This run uses the ASAP7 PDK with modified .lib files. The gates' delay, capacitance and power values were changed, so the results differ from those of the original ASAP7. The other PDK files (.lef, .gds, wire RC) are unchanged.

## src/rtl/apb_pkg.sv

```systemverilog
// Shared APB definitions: completer FSM states and default bus geometry used by
// the requester, the completer and the testbench.
package apb_pkg;

    localparam int APB_ADDR_W = 4;
    localparam int APB_DATA_W = 8;
    localparam int APB_DEPTH  = 8;
    localparam int APB_WAIT_W = 4;

    typedef enum logic {
        APB_IDLE,
        APB_ACCESS
    } apb_cpl_state_t;

endpackage

```

## src/rtl/apb_regfile.sv

```systemverilog
// DEPTH x DATA_W register file: cleared by reset, one synchronous write port,
// one asynchronous read port. Out-of-range addresses never write and read as zero.
module apb_regfile #(
    parameter int ADDR_W = 4,
    parameter int DATA_W = 8,
    parameter int DEPTH  = 8
) (
    input  logic              clk,
    input  logic              rst,
    input  logic              we,
    input  logic [ADDR_W-1:0] waddr,
    input  logic [DATA_W-1:0] wdata,
    input  logic [ADDR_W-1:0] raddr,
    output logic [DATA_W-1:0] rdata
);

    localparam int              IDX_W   = (DEPTH > 1) ? $clog2(DEPTH) : 1;
    localparam logic [ADDR_W:0] DEPTH_C = (ADDR_W + 1)'(DEPTH);

    logic [DATA_W-1:0] mem_q [DEPTH];
    logic [IDX_W-1:0]  widx;
    logic [IDX_W-1:0]  ridx;
    logic              waddr_ok;
    logic              raddr_ok;

    assign widx     = waddr[IDX_W-1:0];
    assign ridx     = raddr[IDX_W-1:0];
    assign waddr_ok = {1'b0, waddr} < DEPTH_C;
    assign raddr_ok = {1'b0, raddr} < DEPTH_C;

    // NOTE: every entry is cleared on reset because the all-zero state is
    // architecturally visible here; a large RAM would not be reset like this.
    always_ff @(posedge clk or posedge rst) begin
        if (rst) begin
            for (int i = 0; i < DEPTH; i++) begin
                mem_q[i] <= '0;
            end
        end else if (we && waddr_ok) begin
            mem_q[widx] <= wdata;
        end
    end

    // NOTE: rdata gets its default first so no path leaves it unassigned,
    // which would otherwise infer a latch.
    always_comb begin
        rdata = '0;
        if (raddr_ok) begin
            rdata = mem_q[ridx];
        end
    end

endmodule

```

## src/rtl/apb_completer_regs.sv

```systemverilog
// APB3 completer: latches the request in the setup cycle, counts programmable
// wait states, then commits a write or returns read data / PSLVERR.
module apb_completer_regs
    import apb_pkg::*;
#(
    parameter int ADDR_W = APB_ADDR_W,
    parameter int DATA_W = APB_DATA_W,
    parameter int DEPTH  = APB_DEPTH
) (
    input  logic                  clk,
    input  logic                  rst,
    input  logic                  psel,
    input  logic                  penable,
    input  logic                  pwrite,
    input  logic [ADDR_W-1:0]     paddr,
    input  logic [DATA_W-1:0]     pwdata,
    input  logic [APB_WAIT_W-1:0] wait_cycles,
    output logic                  pready,
    output logic [DATA_W-1:0]     prdata,
    output logic                  pslverr
);

    localparam logic [ADDR_W:0] DEPTH_C = (ADDR_W + 1)'(DEPTH);

    apb_cpl_state_t        state_q, state_d;
    logic [APB_WAIT_W-1:0] cnt_q, cnt_d;
    logic [ADDR_W-1:0]     addr_q, addr_d;
    logic [DATA_W-1:0]     wdata_q, wdata_d;
    logic                  write_q, write_d;
    logic                  addr_ok;
    logic                  reg_we;
    logic [DATA_W-1:0]     reg_rdata;

    assign addr_ok = {1'b0, addr_q} < DEPTH_C;

    always_comb begin
        state_d = state_q;
        cnt_d   = cnt_q;
        addr_d  = addr_q;
        wdata_d = wdata_q;
        write_d = write_q;
        reg_we  = 1'b0;
        case (state_q)
            APB_IDLE: begin
                // Only a proper setup phase starts a transfer; penable without setup is ignored.
                if (psel && !penable) begin
                    state_d = APB_ACCESS;
                    addr_d  = paddr;
                    wdata_d = pwdata;
                    write_d = pwrite;
                    cnt_d   = wait_cycles;
                end
            end
            APB_ACCESS: begin
                if (!psel) begin
                    state_d = APB_IDLE;
                end else if (penable) begin
                    if (cnt_q != '0) begin
                        cnt_d = cnt_q - APB_WAIT_W'(1);
                    end else begin
                        state_d = APB_IDLE;
                        reg_we  = write_q && addr_ok;
                    end
                end
            end
            default: state_d = APB_IDLE;
        endcase
    end

    // NOTE: state registers use non-blocking assignments so every flop
    // samples its pre-edge value regardless of statement order.
    always_ff @(posedge clk or posedge rst) begin
        if (rst) begin
            state_q <= APB_IDLE;
            cnt_q   <= '0;
            addr_q  <= '0;
            wdata_q <= '0;
            write_q <= 1'b0;
        end else begin
            state_q <= state_d;
            cnt_q   <= cnt_d;
            addr_q  <= addr_d;
            wdata_q <= wdata_d;
            write_q <= write_d;
        end
    end

    apb_regfile #(
        .ADDR_W (ADDR_W),
        .DATA_W (DATA_W),
        .DEPTH  (DEPTH)
    ) u_regfile (
        .clk   (clk),
        .rst   (rst),
        .we    (reg_we),
        .waddr (addr_q),
        .wdata (wdata_q),
        .raddr (addr_q),
        .rdata (reg_rdata)
    );

    // Response is decoded from registered state only, never from bus inputs.
    always_comb begin
        pready  = (state_q == APB_ACCESS) && (cnt_q == '0);
        pslverr = pready && !addr_ok;
        prdata  = (pready && !write_q && addr_ok) ? reg_rdata : '0;
    end

endmodule

```

## config.mk

```make
export PLATFORM = asap7
export DESIGN_NAME = apb_completer_regs
export DESIGN_NICKNAME = d
export VERILOG_FILES = /design/src/rtl/apb_pkg.sv /design/src/rtl/apb_regfile.sv /design/src/rtl/apb_completer_regs.sv
export SDC_FILE = /design/constraint.sdc
export NUM_CORES = 1
export LEC_CHECK = 0
export BUFFER_PORTS_ARGS = -buffer_cell BUFx4_ASAP7_75t_R
export CAP_MARGIN = 20
export CORE_MARGIN = 2
export CORE_UTILIZATION = 55
export CORNER = TC
export DETAILED_ROUTE_END_ITERATION = 12
export GPL_ROUTABILITY_DRIVEN = 1
export MAX_ROUTING_LAYER = M5
export PLACE_DENSITY_LB_ADDON = 0.15
export SLEW_MARGIN = 25
export SYNTH_ARGS = -nofsm -noshare
export SYNTH_HDL_FRONTEND = slang
export SYNTH_SLANG_ARGS = --single-unit
export TC_NLDM_LIB_FILES = /design/modified/asap7sc7p5t_AO_RVT_TT_nldm_211120.lib /design/modified/asap7sc7p5t_INVBUF_RVT_TT_nldm_220122.lib /design/modified/asap7sc7p5t_OA_RVT_TT_nldm_211120.lib /design/modified/asap7sc7p5t_SIMPLE_RVT_TT_nldm_211120.lib /design/modified/asap7sc7p5t_SEQ_RVT_TT_nldm_220123.lib
```

## constraint.sdc

```tcl
# times in ps, capacitances in fF
create_clock -name clk -period 270 [get_ports clk]
set_clock_uncertainty 15 [all_clocks]
set_input_delay 13.5 -clock clk [delete_from_list [all_inputs] [get_ports clk]]
set_output_delay 13.5 -clock clk [all_outputs]
set_load 1 [all_outputs]
```

## asap7_excerpts/config.mk

```make
# Excerpt of asap7/config.mk
# A value set with ?= is a default, which the design's own settings replace.
export DONT_USE_CELLS          = *x1p*_ASAP7* *xp*_ASAP7*
export DONT_USE_CELLS          += SDF* ICG*
export PLACE_DENSITY ?= 0.60
export MIN_ROUTING_LAYER       ?= M2
export MIN_CLK_ROUTING_LAYER   ?= M4
export MAX_ROUTING_LAYER       ?= M7
```

## asap7_excerpts/tech.lef

```lef
# Excerpt of asap7/lef/asap7_tech_1x_201209.lef
LAYER M1
  TYPE ROUTING ;
  DIRECTION VERTICAL ;
  PITCH 0.036 ;
  WIDTH 0.018 ;
END M1
LAYER M2
  TYPE ROUTING ;
  DIRECTION HORIZONTAL ;
  WIDTH 0.018 ;
  PITCH 0.045 0.036 ;
END M2
LAYER M3
  TYPE ROUTING ;
  DIRECTION VERTICAL ;
  PITCH 0.036 ;
  WIDTH 0.018 ;
END M3
LAYER M4
  TYPE ROUTING ;
  DIRECTION HORIZONTAL ;
  PITCH 0.048 ;
  WIDTH 0.024 ;
END M4
LAYER M5
  TYPE ROUTING ;
  DIRECTION VERTICAL ;
  PITCH 0.048 ;
  WIDTH 0.024 ;
END M5
LAYER M6
  TYPE ROUTING ;
  DIRECTION HORIZONTAL ;
  PITCH 0.064 ;
  WIDTH 0.032 ;
END M6
LAYER M7
  TYPE ROUTING ;
  DIRECTION VERTICAL ;
  PITCH 0.064 ;
  WIDTH 0.032 ;
  TYPE ROUTING ;
  DIRECTION VERTICAL ;
END M7
# Excerpt of asap7/lef/asap7sc7p5t_28_R_1x_220121a.lef
SITE asap7sc7p5t
  CLASS CORE ;
  SIZE 0.054 BY 0.270 ;
END asap7sc7p5t
```

## asap7_excerpts/setRC.tcl

```tcl
# Excerpt of asap7/setRC.tcl
# kohm/um and fF/um, for estimates until the routed wires are extracted.
set_layer_rc -layer M2 -resistance 4.62311E-02 -capacitance 1.84542E-01
set_layer_rc -layer M3 -resistance 3.63251E-02 -capacitance 1.53955E-01
set_layer_rc -layer M4 -resistance 2.03083E-02 -capacitance 1.89434E-01
set_layer_rc -layer M5 -resistance 1.93005E-02 -capacitance 1.71593E-01
set_layer_rc -layer M6 -resistance 1.18619E-02 -capacitance 1.76146E-01
set_layer_rc -layer M7 -resistance 1.25311E-02 -capacitance 1.47030E-01
set_wire_rc -signal -resistance 3.23151E-02 -capacitance 1.73323E-01
set_wire_rc -clock -resistance 5.13971E-02 -capacitance 1.44549E-01
```

## asap7_excerpts/modified/cells.lib

```liberty
/* Modified .lib (not the original ASAP7 values) */
/* Excerpt of the modified library that the flow read. Cells: for some kinds of gate, the type with
   the most instances after synthesis of the first run. Some cells of the worst setup path after
   layout of the first run are included. Delay tables are given for some arcs of that path, cut to
   the rows and columns near its slews and loads. Where several tables fit an arc's edges, the
   slowest sets its delay; tables that set no delay on this path are left out. Further tables are
   examples, with their first few index points only. Units and nominal conditions, the same in each
   file, are given once. Everything else is left out. */
/* /design/modified/asap7sc7p5t_AO_RVT_TT_nldm_211120.lib (modified) */
library (asap7sc7p5t_AO_RVT_TT_nldm_211120) {
  delay_model : table_lookup;
  capacitive_load_unit (1,ff);
  leakage_power_unit : "1pW";
  time_unit : "1ps";
  voltage_unit : "1V";
  input_threshold_pct_fall : 50;
  input_threshold_pct_rise : 50;
  nom_voltage : 0.7;
  output_threshold_pct_fall : 50;
  output_threshold_pct_rise : 50;
  slew_lower_threshold_pct_fall : 10;
  slew_lower_threshold_pct_rise : 10;
  slew_upper_threshold_pct_fall : 90;
  slew_upper_threshold_pct_rise : 90;
  lu_table_template (delay_template_7x7_x1) {
    variable_1 : input_net_transition;
    variable_2 : total_output_net_capacitance;
  }
  power_lut_template (power_template_7x7_x1) {
    variable_1 : input_transition_time;
    variable_2 : total_output_net_capacitance;
  }
  cell (AOI21x1_ASAP7_75t_R) {
    area : 0.11664;
    leakage_power () {
      value : 120.611;
    }
    pin (Y) {
      direction : output;
      function : "(!A1 * !B) + (!A2 * !B)";
      max_capacitance : 23.04;
      timing () {
        related_pin : "A1";
        timing_sense : negative_unate;
        timing_type : combinational;
        cell_rise (delay_template_7x7_x1) {
          index_1 ("5, 10, 20");
          index_2 ("0.36, 0.72");
          values ( \
            "5.26335, 6.24767", \
            "6.06675, 7.04173", \
            "7.26547, 8.43917" \
          );
        }
      }
      internal_power () {
        related_pin : "B";
        when : "(!A1 * !A2)";
        rise_power (power_template_7x7_x1) {
          index_1 ("5, 10, 20");
          index_2 ("0.36, 0.72");
          values ( \
            "0.253657, 0.257604", \
            "0.247912, 0.252821", \
            "0.24765, 0.247589" \
          );
        }
      }
    }
    pin (A1) {
      direction : input;
      capacitance : 0.956767;
    }
    pin (A2) {
      direction : input;
      capacitance : 0.828429;
    }
    pin (B) {
      direction : input;
      capacitance : 0.975558;
    }
  }
}
/* /design/modified/asap7sc7p5t_INVBUF_RVT_TT_nldm_220122.lib (modified) */
library (asap7sc7p5t_INVBUF_RVT_TT_nldm_211120) {
  lu_table_template (delay_template_7x7_x1) {
    variable_1 : input_net_transition;
    variable_2 : total_output_net_capacitance;
  }
  cell (BUFx2_ASAP7_75t_R) {
    area : 0.0729;
    leakage_power () {
      value : 121.419;
    }
    pin (Y) {
      direction : output;
      function : "A";
      max_capacitance : 92.16;
    }
    pin (A) {
      direction : input;
      capacitance : 0.496879;
    }
  }
  cell (BUFx3_ASAP7_75t_R) {
    area : 0.08748;
    pin (Y) {
      direction : output;
      function : "A";
      max_capacitance : 92.16;
      timing () {
        related_pin : "A";
        timing_sense : positive_unate;
        timing_type : combinational;
        cell_rise (delay_template_7x7_x1) {
          index_1 ("10, 20");
          index_2 ("1.44, 2.88, 5.76, 11.52, 23.04");
          values ( \
            "12.831, 14.6273, 17.7914, 23.705, 35.2261", \
            "15.2995, 17.078, 20.2207, 26.0709, 37.5962" \
          );
        }
      }
    }
    pin (A) {
      direction : input;
      capacitance : 0.585519;
    }
  }
  cell (BUFx6f_ASAP7_75t_R) {
    area : 0.1458;
    pin (Y) {
      direction : output;
      function : "A";
      max_capacitance : 184.32;
      timing () {
        related_pin : "A";
        timing_sense : positive_unate;
        timing_type : combinational;
        cell_rise (delay_template_7x7_x1) {
          index_1 ("10, 20");
          index_2 ("2.88, 5.76");
          values ( \
            "12.3149, 14.1273", \
            "14.7941, 16.5992" \
          );
        }
      }
    }
    pin (A) {
      direction : input;
      capacitance : 1.11867;
    }
  }
  cell (INVx1_ASAP7_75t_R) {
    area : 0.04374;
    leakage_power () {
      value : 40.927;
    }
    pin (Y) {
      direction : output;
      function : "!A";
      max_capacitance : 46.08;
      timing () {
        related_pin : "A";
        timing_sense : negative_unate;
        timing_type : combinational;
        cell_rise (delay_template_7x7_x1) {
          index_1 ("5, 10, 20");
          index_2 ("0.72, 1.44, 2.88");
          values ( \
            "6.42365, 9.15236, 14.4852", \
            "8.0904, 10.8028, 16.101", \
            "10.7817, 14.1998, 19.6831" \
          );
        }
      }
    }
    pin (A) {
      direction : input;
      capacitance : 0.632327;
    }
  }
}
/* /design/modified/asap7sc7p5t_OA_RVT_TT_nldm_211120.lib (modified) */
library (asap7sc7p5t_OA_RVT_TT_nldm_211120) {
  lu_table_template (delay_template_7x7_x1) {
    variable_1 : input_net_transition;
    variable_2 : total_output_net_capacitance;
  }
  power_lut_template (power_template_7x7_x1) {
    variable_1 : input_transition_time;
    variable_2 : total_output_net_capacitance;
  }
  cell (OA21x2_ASAP7_75t_R) {
    area : 0.10206;
    leakage_power () {
      value : 161.818;
    }
    pin (Y) {
      direction : output;
      function : "(A1 * B) + (A2 * B)";
      max_capacitance : 92.16;
      timing () {
        related_pin : "B";
        timing_sense : positive_unate;
        timing_type : combinational;
        when : "(A1 * !A2)";
        cell_rise (delay_template_7x7_x1) {
          index_1 ("5, 10, 20");
          index_2 ("1.44, 2.88");
          values ( \
            "20.7032, 24.197", \
            "21.7964, 25.2886", \
            "23.9708, 27.4574" \
          );
        }
      }
      internal_power () {
        related_pin : "B";
        when : "(!A1 * A2)";
        rise_power (power_template_7x7_x1) {
          index_1 ("5, 10");
          index_2 ("1.44, 2.88, 5.76");
          values ( \
            "0.102979, 0.107956, 0.113005", \
            "0.100784, 0.10561, 0.110788" \
          );
        }
      }
    }
    pin (A1) {
      direction : input;
      capacitance : 0.404919;
    }
    pin (A2) {
      direction : input;
      capacitance : 0.42697;
    }
    pin (B) {
      direction : input;
      capacitance : 0.418037;
    }
  }
}
/* /design/modified/asap7sc7p5t_SIMPLE_RVT_TT_nldm_211120.lib (modified) */
library (asap7sc7p5t_SIMPLE_RVT_TT_nldm_211120) {
  lu_table_template (delay_template_7x7_x1) {
    variable_1 : input_net_transition;
    variable_2 : total_output_net_capacitance;
  }
  cell (AND2x4_ASAP7_75t_R) {
    area : 0.1458;
    pin (Y) {
      direction : output;
      function : "(A * B)";
      max_capacitance : 184.32;
      timing () {
        related_pin : "B";
        timing_sense : positive_unate;
        timing_type : combinational;
        cell_rise (delay_template_7x7_x1) {
          index_1 ("5, 10, 20");
          index_2 ("2.88, 5.76, 11.52");
          values ( \
            "19.7961, 23.6043, 30.2576", \
            "21.3896, 25.1846, 31.8429", \
            "24.7797, 28.5651, 35.2223" \
          );
        }
      }
    }
    pin (A) {
      direction : input;
      capacitance : 0.746659;
    }
    pin (B) {
      direction : input;
      capacitance : 0.720084;
    }
  }
  cell (AND3x1_ASAP7_75t_R) {
    area : 0.08748;
    leakage_power () {
      value : 134.011;
    }
    pin (Y) {
      direction : output;
      function : "(A * B * C)";
      max_capacitance : 46.08;
      timing () {
        related_pin : "C";
        timing_sense : positive_unate;
        timing_type : combinational;
        cell_rise (delay_template_7x7_x1) {
          index_1 ("5, 10, 20");
          index_2 ("0.72, 1.44");
          values ( \
            "24.6997, 28.6733", \
            "25.7415, 29.7083", \
            "27.5979, 31.5544" \
          );
        }
      }
    }
    pin (A) {
      direction : input;
      capacitance : 0.430521;
    }
    pin (B) {
      direction : input;
      capacitance : 0.403701;
    }
    pin (C) {
      direction : input;
      capacitance : 0.403172;
    }
  }
  cell (NAND2x1_ASAP7_75t_R) {
    area : 0.08748;
    leakage_power () {
      value : 75.7255;
    }
    pin (Y) {
      direction : output;
      function : "(!A) + (!B)";
      max_capacitance : 46.08;
      timing () {
        related_pin : "A";
        timing_sense : negative_unate;
        timing_type : combinational;
        cell_rise (delay_template_7x7_x1) {
          index_1 ("5, 10");
          index_2 ("0.72, 1.44, 2.88");
          values ( \
            "7.67905, 9.87256, 14.1509", \
            "8.94845, 11.214, 15.478" \
          );
        }
      }
    }
    pin (A) {
      direction : input;
      capacitance : 0.722834;
    }
    pin (B) {
      direction : input;
      capacitance : 0.722942;
    }
  }
  cell (NOR2x1_ASAP7_75t_R) {
    area : 0.08748;
    leakage_power () {
      value : 109.144;
    }
    pin (Y) {
      direction : output;
      function : "(!A * !B)";
      max_capacitance : 46.08;
      timing () {
        related_pin : "A";
        timing_sense : negative_unate;
        timing_type : combinational;
        cell_rise (delay_template_7x7_x1) {
          index_1 ("5, 10, 20");
          index_2 ("0.72, 1.44, 2.88");
          values ( \
            "7.88173, 10.2644, 14.9582", \
            "9.15863, 11.5601, 16.2783", \
            "11.186, 13.8582, 18.6017" \
          );
        }
      }
    }
    pin (A) {
      direction : input;
      capacitance : 0.941278;
    }
    pin (B) {
      direction : input;
      capacitance : 0.956149;
    }
  }
  cell (OR5x1_ASAP7_75t_R) {
    area : 0.11664;
    leakage_power () {
      value : 86.0408;
    }
    pin (Y) {
      direction : output;
      function : "(A) + (B) + (C) + (D) + (E)";
      max_capacitance : 46.08;
      timing () {
        related_pin : "A";
        timing_sense : positive_unate;
        timing_type : combinational;
        cell_rise (delay_template_7x7_x1) {
          index_1 ("5, 10");
          index_2 ("0.72, 1.44");
          values ( \
            "11.0827, 13.2513", \
            "12.2428, 14.3943" \
          );
        }
      }
    }
    pin (A) {
      direction : input;
      capacitance : 0.382329;
    }
    pin (B) {
      direction : input;
      capacitance : 0.347554;
    }
    pin (C) {
      direction : input;
      capacitance : 0.346324;
    }
    pin (D) {
      direction : input;
      capacitance : 0.346791;
    }
    pin (E) {
      direction : input;
      capacitance : 0.374399;
    }
  }
  cell (TIEHIx1_ASAP7_75t_R) {
    area : 0.04374;
    leakage_power () {
      value : 0.911906;
    }
    pin (H) {
      direction : output;
      function : "1";
    }
  }
  cell (XOR2x2_ASAP7_75t_R) {
    area : 0.16038;
    leakage_power () {
      value : 303.905;
    }
    pin (Y) {
      direction : output;
      function : "(A * !B) + (!A * B)";
      max_capacitance : 92.16;
      timing () {
        related_pin : "A";
        timing_sense : positive_unate;
        timing_type : combinational;
        when : "!B";
        cell_rise (delay_template_7x7_x1) {
          index_1 ("5, 10, 20");
          index_2 ("1.44, 2.88");
          values ( \
            "18.8138, 22.0046", \
            "19.7991, 22.9876", \
            "21.6259, 24.7996" \
          );
        }
      }
    }
    pin (A) {
      direction : input;
      capacitance : 0.672211;
    }
    pin (B) {
      direction : input;
      capacitance : 0.709583;
    }
  }
}
/* /design/modified/asap7sc7p5t_SEQ_RVT_TT_nldm_220123.lib (modified) */
library (asap7sc7p5t_SEQ_RVT_TT_nldm_220123) {
  lu_table_template (delay_template_7x7) {
    variable_1 : input_net_transition;
    variable_2 : total_output_net_capacitance;
  }
  power_lut_template (passive_power_template_7x1) {
    variable_1 : input_transition_time;
  }
  cell (DFFASRHQNx1_ASAP7_75t_R) {
    area : 0.37908;
    leakage_power () {
      value : 300.097;
    }
    pin (QN) {
      direction : output;
      function : "IQN";
      max_capacitance : 46.08;
      timing () {
        related_pin : "CLK";
        timing_sense : non_unate;
        timing_type : rising_edge;
        cell_rise (delay_template_7x7) {
          index_1 ("5, 10, 20, 40");
          index_2 ("0.72, 1.44, 2.88");
          values ( \
            "57.4403, 63.2493, 72.8018", \
            "59.372, 65.1791, 74.738", \
            "63.13, 68.9565, 78.5052", \
            "69.3786, 75.1873, 84.7482" \
          );
        }
      }
    }
    pin (CLK) {
      direction : input;
      capacitance : 0.407351;
      internal_power () {
        when : "(!D * !RESETN * !SETN * !QN)";
        rise_power (passive_power_template_7x1) {
          index_1 ("5, 10");
          values ( \
            "0.18157, 0.179593" \
          );
        }
      }
    }
    pin (D) {
      direction : input;
      capacitance : 0.494278;
    }
    pin (RESETN) {
      direction : input;
      capacitance : 0.651015;
    }
    pin (SETN) {
      direction : input;
      capacitance : 0.949916;
    }
    ff (IQN,IQNN) {
      clear : "!SETN";
      clocked_on : "CLK";
      next_state : "!D";
      preset : "!RESETN";
    }
  }
}
```

The following results are with the modified .lib, not the original.
=== After elaboration in Yosys (flattened, before gate mapping) ===
Index checks and enable logic that the tools add are counted.

* Add/subtract/negate cells: 1
* $lt $le $gt $ge: 3
* Equality and inequality tests: 4
* Mux-type cells: 22
* Bitwise logic cells: 2
* Reduce and logical (&&, ||, !) cells: 15

{| class="wikitable"
|+ Operators by type and width
! cell !! number
|-
| $bwmux 64 || 1
|-
| $mux 8 || 5
|-
| $bmux 8 s3 || 1
|-
| $demux 8 s3 || 1
|-
| $mux 4 || 4
|-
| $logic_and 1x1->1 || 8
|-
| $mux 1 || 8
|-
| $pmux 4 s2 || 1
|-
| $ne 2x2->1 const B || 3
|-
| $ge 4x4->1 const B || 1
|-
| $logic_not 4->1 || 1
|-
| $lt 4x1->1 const B || 1
|-
| $lt 4x4->1 const B || 1
|-
| $not 3->4 || 1
|-
| $reduce_and 4->1 || 1
|-
| $reduce_bool 4->1 || 1
|-
| $sub 4x1->4 const B || 1
|-
| $logic_not 1->1 || 3
|-
| $ne 2x1->1 const B || 1
|-
| $pmux 1 s2 || 1
|-
| $reduce_and 2->1 || 1
|-
| $not 1->1 || 1
|}

* Register bits: 82
* Input port bits: 21
* Word-level logic and storage cells: 60

=== Longest topological paths before layout ===
Gate-level depths: netlist of the first run.

* Depth after elaboration: 7
* Gate-level depth with buffers: 7
* Depth with buffers taken out: 4

=== By module ===
From an unflattened synthesis of the first run, not the netlist that was laid out.

* Cell total of the unflattened synthesis: 508
* Area, all modules: 72.244 µm²

{| class="wikitable"
|+ By module, submodules not included
! module !! instances !! cells an instance !! area an instance (µm²)
|-
| apb_regfile || 1 || 386 || 56.118
|-
| apb_completer_regs || 1 || 122 || 16.125
|}

=== Worst setup path after synthesis of the first run ===
Ideal clock, no wire load.

* Kind: register -> register
* Start point: register cnt_q[0]
* End point: register u_regfile.mem_q[24] in the netlist's numbering
* Data arrival time: 243.9 ps
* Data required time: 246.0 ps
* Setup slack: 2.0 ps
* Stages on the path, launching flop included: 7
* Path buffers: 2
* Cells stage by stage: DFFASRHQNx1 -> AND4x2 -> AND5x2 -> BUFx6f -> AND3x1 -> BUFx6f -> AOI21x1

* Longest elaborated chain between the ends: 6

{| class="wikitable"
|+ RTL lines
! what !! line !! RTL
|-
| start: declaration || apb_completer_regs.sv:26 || <nowiki>logic [APB_WAIT_W-1:0] cnt_q, cnt_d;</nowiki>
|-
| start signal: assignment || apb_completer_regs.sv:81 || <nowiki>cnt_q <= cnt_d;</nowiki>
|-
| $reduce_bool 4->1 || apb_completer_regs.sv:58 || <nowiki>if (cnt_q != '0) begin</nowiki>
|-
| $mux 1 || apb_completer_regs.sv:58 ||
|-
| $mux 1 || apb_completer_regs.sv:57 || <nowiki>end else if (penable) begin</nowiki>
|-
| $mux 1 || apb_completer_regs.sv:55 || <nowiki>if (!psel) begin</nowiki>
|-
| $mux 1 || apb_completer_regs.sv:43 || <nowiki>case (state_q)</nowiki>
|-
| $logic_and 1x1->1 || apb_regfile.sv:38 || <nowiki>end else if (we && waddr_ok) begin</nowiki>
|-
| end signal: indexed assignment || apb_regfile.sv:39 || <nowiki>mem_q[widx] <= wdata;</nowiki>
|-
| end: declaration || apb_regfile.sv:20 || <nowiki>logic [DATA_W-1:0] mem_q [DEPTH];</nowiki>
|}

No other way between the ends.
A chain may end at the register's enable or synchronous reset.

=== Worst setup path in the final report of the first run ===
* Start point: register cnt_q[2]
* End point: output prdata[1]

* Longest elaborated chain between the ends: 5

{| class="wikitable"
|+ RTL lines
! what !! line !! RTL
|-
| $logic_not 4->1 || apb_completer_regs.sv:104 || <nowiki>pready = (state_q == APB_ACCESS) && (cnt_q == '0);</nowiki>
|-
| $logic_and 1x1->1 || apb_completer_regs.sv:104 ||
|-
| $logic_and 1x1->1 (2 in a row) || apb_completer_regs.sv:106 || <nowiki>prdata = (pready && !write_q && addr_ok) ? reg_rdata : '0;</nowiki>
|-
| $mux 8 || apb_completer_regs.sv:106 ||
|-
| end: declaration || apb_completer_regs.sv:19 || <nowiki>output logic [DATA_W-1:0] prdata,</nowiki>
|}

No other way between the ends.

=== The excerpt's cells in the synthesized netlist of the first run ===
{| class="wikitable"
|+ Instances and area
! cell !! number !! area of all instances (µm²)
|-
| DFFASRHQNx1 || 82 || 31.085
|-
| OA21x2 || 79 || 8.063
|-
| NAND2x1 || 75 || 6.561
|-
| AOI21x1 || 67 || 7.815
|-
| BUFx2 || 53 || 3.864
|-
| INVx1 || 13 || 0.569
|-
| AND3x1 || 11 || 0.962
|-
| OR5x1 || 7 || 0.816
|-
| BUFx6f || 3 || 0.437
|-
| NOR2x1 || 2 || 0.175
|-
| XOR2x2 || 1 || 0.160
|-
| AND2x4 || 1 || 0.146
|-
| BUFx3 || 1 || 0.087
|-
| TIEHIx1 || 1 || 0.044
|-
| types not in the excerpt (12) || 56 || 6.707
|-
| all cells || 452 || 67.491
|}

=== Worst setup path after layout of the first run, arc by arc ===
Loads are pin plus wire capacitance. Wire resistance can move a delay away from a plain table lookup.

* Kind: register -> output
* Clock arrival at the launching flip-flop: 45.0 ps

{| class="wikitable"
|+ Arc by arc
! cell !! timing arc !! edges !! input wire delay (ps) !! slew at the input (ps) !! output load (fF) !! arc delay (ps)
|-
| DFFASRHQNx1 || CLK->QN || rise->rise || 0.0 || 17.1 || 1.37 || 67.2
|-
| AND4x2 || B->Y || rise->rise || 0.2 || 28.5 || 1.67 || 42.7
|-
| BUFx3 || A->Y || rise->rise || 0.2 || 18.9 || 1.61 || 15.2
|-
| AND2x4 || B->Y || rise->rise || 0.1 || 7.0 || 1.20 || 18.2
|-
| AND3x1 || C->Y || rise->rise || 0.1 || 8.4 || 0.92 || 26.5
|-
| BUFx3 || A->Y || rise->rise || 0.1 || 15.9 || 7.07 || 20.1
|-
| OA21x2 || B->Y || rise->rise || 0.8 || 19.7 || 1.89 || 24.9
|-
| BUFx6f || A->Y || rise->rise || 0.4 || 13.6 || 1.23 || 12.2
|}

* Data arrival time: 274.0 ps
* Data required time: 241.5 ps
* Setup slack: -32.5 ps

The following results are with the modified .lib, not the original.
==> results of run 1 <==
synthesized netlist by cell type:
cell type,instances
BUFx6f,3
BUFx3,1
DFFASRHQNx1,82
AND2x2,5
OR4x1,1
AO21x1,3
BUFx4,8
AND5x2,1
AND3x1,11
XOR2x2,1
AO33x2,16
AND2x4,1
TIEHIx1,1
NOR2x1,2
OR3x1,3
INVx1,13
OA21x2,79
OR5x1,7
AO221x1,2
BUFx2,53
AND4x2,9
OR2x2,5
NAND3x1,2
AOI21x1,67
NAND2x1,75
AND4x1,1
power by group through the flow:
stage | sequential (mW) | combinational, mW | clock (mW)
after floorplan | 0.256 | 0.166 | 0
after global placement | 0.250 | 0.202 | 0
after detailed placement | 0.250 | 0.204 | 0
after CTS | 0.245 | 0.221 | 0.163
after global routing | 0.246 | 0.237 | 0.174
final | 0.245 | 0.226 | 0.164
tightest hold or removal path: stages:
cell and delay (ps):
BUFx2 11, BUFx4 17, BUFx2 13, AO221x1 14
BUFx2 12
cells by family after synthesis:
group                  count (synthesis)  share of synthesized area
XOR/XNOR                               1                    0.00238
AO/OA/AOI/OAI                        167                      0.278
buffers and inverters                 78                     0.0855
flip-flops                            82                      0.461
other                                  1                   0.000648
AND/OR/NAND/NOR                      123                      0.173
state kept, by name, indices dropped and copies added (netlist names):
signal	flops
cnt_q	4
addr_q	4
u_regfile.mem_q	64
wdata_q	8
state_q	1
write_q	1
layer usage:
layer	routed length [um]	up-vias
M1	-	1791
M2	559	2857
M3	758	388
M4	182	39
M5	52	0
M6	0	0
M7	0	-
stage by stage:
step,power (mW),util,instances,setup WS [ps]
after floorplan,0.422,-,533,2.04
after detailed placement,0.454,0.628,617,13.5
after global placement,0.452,0.628,617,16.0
after global routing,0.657,0.682,693,-38.2
after CTS,0.629,0.680,691,-28.6
final,0.635,0.682,693,-32.5
layout make-up:
| class | instances | area, sq um | area share |
|---|---|---|---|
| inverter | 13 | 0.583 | 0.00719 |
| sequential | 82 | 31.1 | 0.383 |
| tie | 82 | 3.59 | 0.0442 |
| clock buffer | 13 | 1.31 | 0.0162 |
| tap | 80 | 2.33 | 0.0287 |
| timing repair buffer | 129 | 11.4 | 0.140 |
| clock inverter | 3 | 0.175 | 0.00216 |
| multi-input combinational | 291 | 30.7 | 0.378 |
worst max-delay path by stage:
stage                   from             endpoint  slack [ps]  cells after the start
floorplan           cnt_q[0]  u_regfile.mem_q[24]           2                      6
global placement    cnt_q[1]  u_regfile.mem_q[51]          16                      5
detailed placement  cnt_q[2]  u_regfile.mem_q[51]          13                      5
CTS                 cnt_q[0]            prdata[1]         -29                      7
global route        cnt_q[2]            prdata[1]         -38                      7
finish              cnt_q[2]            prdata[1]         -32                      7
timing repair:
action | 4_1_cts | 5_1_grt
setup endpoints to repair | 8 | 62
setup buffers | 3 | 1
hold endpoints to repair | 44 | 1
hold buffers | 55 | 1
resized for setup | 16 | 1
pin swaps | 1 | 6
==> out/metrics.yaml, run 1 <==
outcome: "finished, violations left"
violations: "negative setup slack"
synthTopCellsByArea: "DFFASRHQNx1 46%, OA21x2 12%, AOI21x1 12%"
core_region_area_sq_um: 119
drc: 0
initial_utilization: 0.567
maxCapViolations: 0
ir_drop_uv: 5720
drv_slew: 0
swShare: 0.417
fin_nets: 629
cts_sinks: 82
powerDensity_nw_per_um2: 7830
slew_headroom: 0.690
path_max_fanout: 8
r2r_cells: 7
final_layout_size_suffix_gt1_frac: 0.431
placed_area_sq_um: 74.8
syn2layout_area_growth_pct: 20.2
hpwl_mm: 1.03
clk_latency_ps: 45
cts_max_level: 3
required_ps: 242
switchingPower_uw: 265
r2r-end: "u_regfile.mem_q[21]"
p_clk_frac: 0.258
path_class: "reg -> out"
p_int_uw: 370
wl_mm: 1.55
reg2reg_from: "cnt_q[2]"
hold_path_depth: 5
end_kind: "output pin"
grt_pass1_vias: 4471
io_pins: 31
crit_slowest_cell: "DFFASRHQNx1"
setup_slack_ps: -32.5
cts_root_buf: "BUFx4"
synth_cell_type_count: 26
gp_congestion: 0.641
arrival_ps: 274
cp_slowest_stage_delay_ps: 67
finalInstanceArea_sq_um: 81.2
grt_usage: 0.107
worstPathBufferInverterCount: 3
startpoint_type: "flip-flop"
clock.fmax_ghz: 3.31
whs_endpoint: "cnt_q[2]"
tns_ps: -268
tritoncts: "built"
rows: 40
dieArea_sq_um: 227
use_m4: 0.0243
clockBufferDepth: 2
p_leak_nw: 66.0
grt_pass1_wl_mm: 2.38
io_buffers: 30
gr-usage-m2: 0.193
grtUsagem3: 0.157
grt_overflow: 0
synth_top_area_frac: 0.461
busiest_layer: "M2"
first_pass_iters: 4
fillCellCount: 590
timing_worst_slew_pin_value_ps: 99.1
cts_buffers: 9
setup_viol: 20
finalCriticalPeriod_ps: 302
seq_power_share: 0.385
share_comb_of_total_power: 0.357
fin_hold_ws_ps: 3.61
grt_start_max_net_pins: 57
path_clk_slew_ps: 17
final_cell_mix: "82 x DFFASRHQNx1, 82 x TIEHIx1, 79 x OA21x2, 75 x NAND2x1, 67 x AOI21x1"
vias_per_cell: 7.32
yosysWarnings: 1
drt_iter0_drc: 143
hp-start: "wait_cycles[2]"
grt_setup_unrepaired: "true"
die_x_um: 15.1
ys_ff_latch: 82
netlist_area_sq_um: 67.5
finalCritPeriodShare: 1.12
r2r_setup_slack_ps: -3
ant_nets: 0
hold_class: "in -> reg"
seq_area_frac_synth: 0.461
crit_chain: "AND4x2 -> BUFx3 -> AND2x4 -> AND3x1 -> BUFx3 -> OA21x2 -> BUFx6f"
diodes: 0
synthCells: 452
die_y_um: 15.1
path_common_cell: "BUFx3"
wl_per_cell_um: 2.24
hold_viol: 0
crit_family: "simple AND/OR/NAND/NOR gates"
yosys.area.top_type: "DFFASRHQNx1"
dr_total_vias: 5075
syn_area_per_cell_sq_um: 0.149
Note: power is estimated with default switching activity, not from simulation.
==> inputs of run 2 (changes only) <==
--- a/config.mk
+++ b/config.mk
@@ -8,12 +8,13 @@
 export BUFFER_PORTS_ARGS = -buffer_cell BUFx4_ASAP7_75t_R
 export CAP_MARGIN = 20
 export CORE_MARGIN = 2
-export CORE_UTILIZATION = 55
+export CORE_UTILIZATION = 23
 export CORNER = TC
 export DETAILED_ROUTE_END_ITERATION = 12
 export GPL_ROUTABILITY_DRIVEN = 1
 export MAX_ROUTING_LAYER = M5
 export PLACE_DENSITY_LB_ADDON = 0.15
+export RECOVER_POWER = 25
 export SLEW_MARGIN = 25
 export SYNTH_ARGS = -nofsm -noshare
 export SYNTH_HDL_FRONTEND = slang
==> constraint.sdc (replaced) <==
# times in ps, capacitances in fF
create_clock -name clk -period 255 [get_ports clk]
set_clock_uncertainty 15 [all_clocks]
set_input_delay 12.75 -clock clk [delete_from_list [all_inputs] [get_ports clk]]
set_output_delay 12.75 -clock clk [all_outputs]
set_load 1 [all_outputs]
The following results are with the modified .lib, not the original.
==> run 2 against run 1 <==
  * The run still ends with negative setup slack unresolved
  * Power up 11%
  * Clock power rose by 12%
  * Sequential power grew 7%
  * Critical path depth down 2
  * Core utilization down 38 points
  * Register-to-register slack hardly changed
  * Routed wire length grew 19%
  * Combinational power rose by 15%
  * First-iteration DRC count down 36%
==> out/metrics.yaml, run 2 (synthesized netlist as in run 1, its figures left out) <==
r2r-end: "u_regfile.mem_q[63]"
setup_viol: 24
finalCritPeriodShare: 1.10
path_class: "reg -> out"
syn2layout_area_growth_pct: 26.1
biggestRegsByFlops: "u_regfile.mem_q: 64 flops, wdata_q: 8 flops"
grt_pass1_vias: 4621
dieArea_sq_um: 446
vias_per_cell: 6.66
arrival_ps: 252
die_x_um: 21.1
regMostFlops: "u_regfile.mem_q"
rows: 62
gp_congestion: 0.578
r2r_setup_slack_ps: -4
hp-start: "paddr[1]"
setup_slack_ps: -25.0
grt_start_max_net_pins: 41
clockBufferDepth: 2
clk_latency_ps: 48
powerDensity_nw_per_um2: 8280
hpwl_mm: 1.27
slew_headroom: 0.674
whs_endpoint: "addr_q[1]"
outcome: "finished, violations left"
grt_setup_unrepaired: "true"
drv_slew: 0
grt_usage: 0.0647
r2r_cells: 7
p_leak_nw: 71.1
ir_drop_uv: 2420
path_max_fanout: 8
wl_per_cell_um: 2.48
place_inst: 660
startpoint_type: "flip-flop"
tritoncts: "built"
io_buffers: 30
clock.fmax_ghz: 3.57
hold_path_depth: 5
hold_class: "in -> reg"
final_cells: 747
final_cell_mix: "82 x DFFASRHQNx1, 82 x TIEHIx1, 79 x OA21x2, 75 x NAND2x1, 67 x AOI21x1"
cts_sinks: 82
ant_nets: 0
path_clk_slew_ps: 19
first_pass_iters: 4
violations: "negative setup slack"
timing_worst_slew_pin_value_ps: 104
final_layout_size_suffix_gt1_frac: 0.448
initial_utilization: 0.236
wl_mm: 1.85
hold_viol: 0
dr_total_vias: 4978
cts_buffers: 9
fin_nets: 639
diodes: 0
postLayoutCoreUtil: 0.298
grt_overflow: 0
cts_max_level: 3
finalCriticalPeriod_ps: 280
end_kind: "output pin"
maxCapViolations: 0
cts_root_buf: "BUFx4"
grt_pass1_wl_mm: 2.76
io_pins: 31
reg2reg_from: "cnt_q[1]"
drc: 0
required_ps: 227
die_y_um: 21.1
drt_iter0_drc: 92
core_region_area_sq_um: 286
largest_register_ffs: 64
## run 2: cell count changes in the layout (fill, tap and decap cells not counted), sizes merged
cell  previous run  this run
BUF            142       150
INV             16        18
## run 2: where the power goes
part           internal, mW  switching (mW)  leakage (nW)
Sequential            0.247          0.0152          17.3
Combinational         0.101           0.158          52.2
Clock                0.0581           0.125          1.65
## run 2: worst max-delay path, cell delays in order (launching register included)
cell,delay [ps]
DFFASRHQNx1,66
AND4x2,42
AND2x4,23
AND3x4,36
OA21x2,25
BUFx6f,12
## run 2: worst max path at each step
stage | from | endpoint | slack [ps]
finish | cnt_q[1] | prdata[1] | -25
global route | cnt_q[0] | prdata[1] | -34
CTS | cnt_q[0] | prdata[1] | -28
detailed placement | cnt_q[1] | u_regfile.mem_q[30] | 0.1
global placement | cnt_q[0] | u_regfile.mem_q[54] | -0.1
floorplan | cnt_q[0] | u_regfile.mem_q[24] | -6
## run 2: what timing repair did
action,in CTS,in global routing
endpoints found under the hold margin,42,2
gates cloned,1,1
gates resized for setup,23,25
hold buffers,60,2
pin swaps,0,0
setup endpoints to repair,24,52
setup buffers,7,0
## run 2: layout make-up
class	instances	area, sq um
clock inverter	5	0.335
fill	1319	201
clock buffer	11	1.27
tap	124	3.62
timing repair buffer	139	13.3
sequential	82	31.1
inverter	13	0.583
multi-input combinational	291	31.3
tie	82	3.59
## run 2: per-layer routing
layer	wire length, um	track usage	share of wire
M4	89	0.0123	0.048
M2	778	0.113	0.42
M7	0	-	0
M6	0	-	0
M5	50	0.0122	0.027
M3	932	0.103	0.50
## run 2: per-stage QoR
stage / hold slack (ps) / total power, mW / setup TNS [ps] / cell area [sq um] / setup slack [ps]
4_1_cts: 0.591 / 0.713 / -225 / 83.9 / -28.5
2_1_floorplan: -2.29 / 0.446 / -50.5 / 71.0 / -5.69
3_5_place_dp: 16.3 / 0.496 / 0 / 76.4 / 0.108
3_3_place_gp: 16.1 / 0.499 / -0.367 / 76.4 / -0.147
6_report: 3.71 / 0.704 / -225 / 85.1 / -25.0
5_1_grt: 1.45 / 0.739 / -421 / 85.1 / -34.2
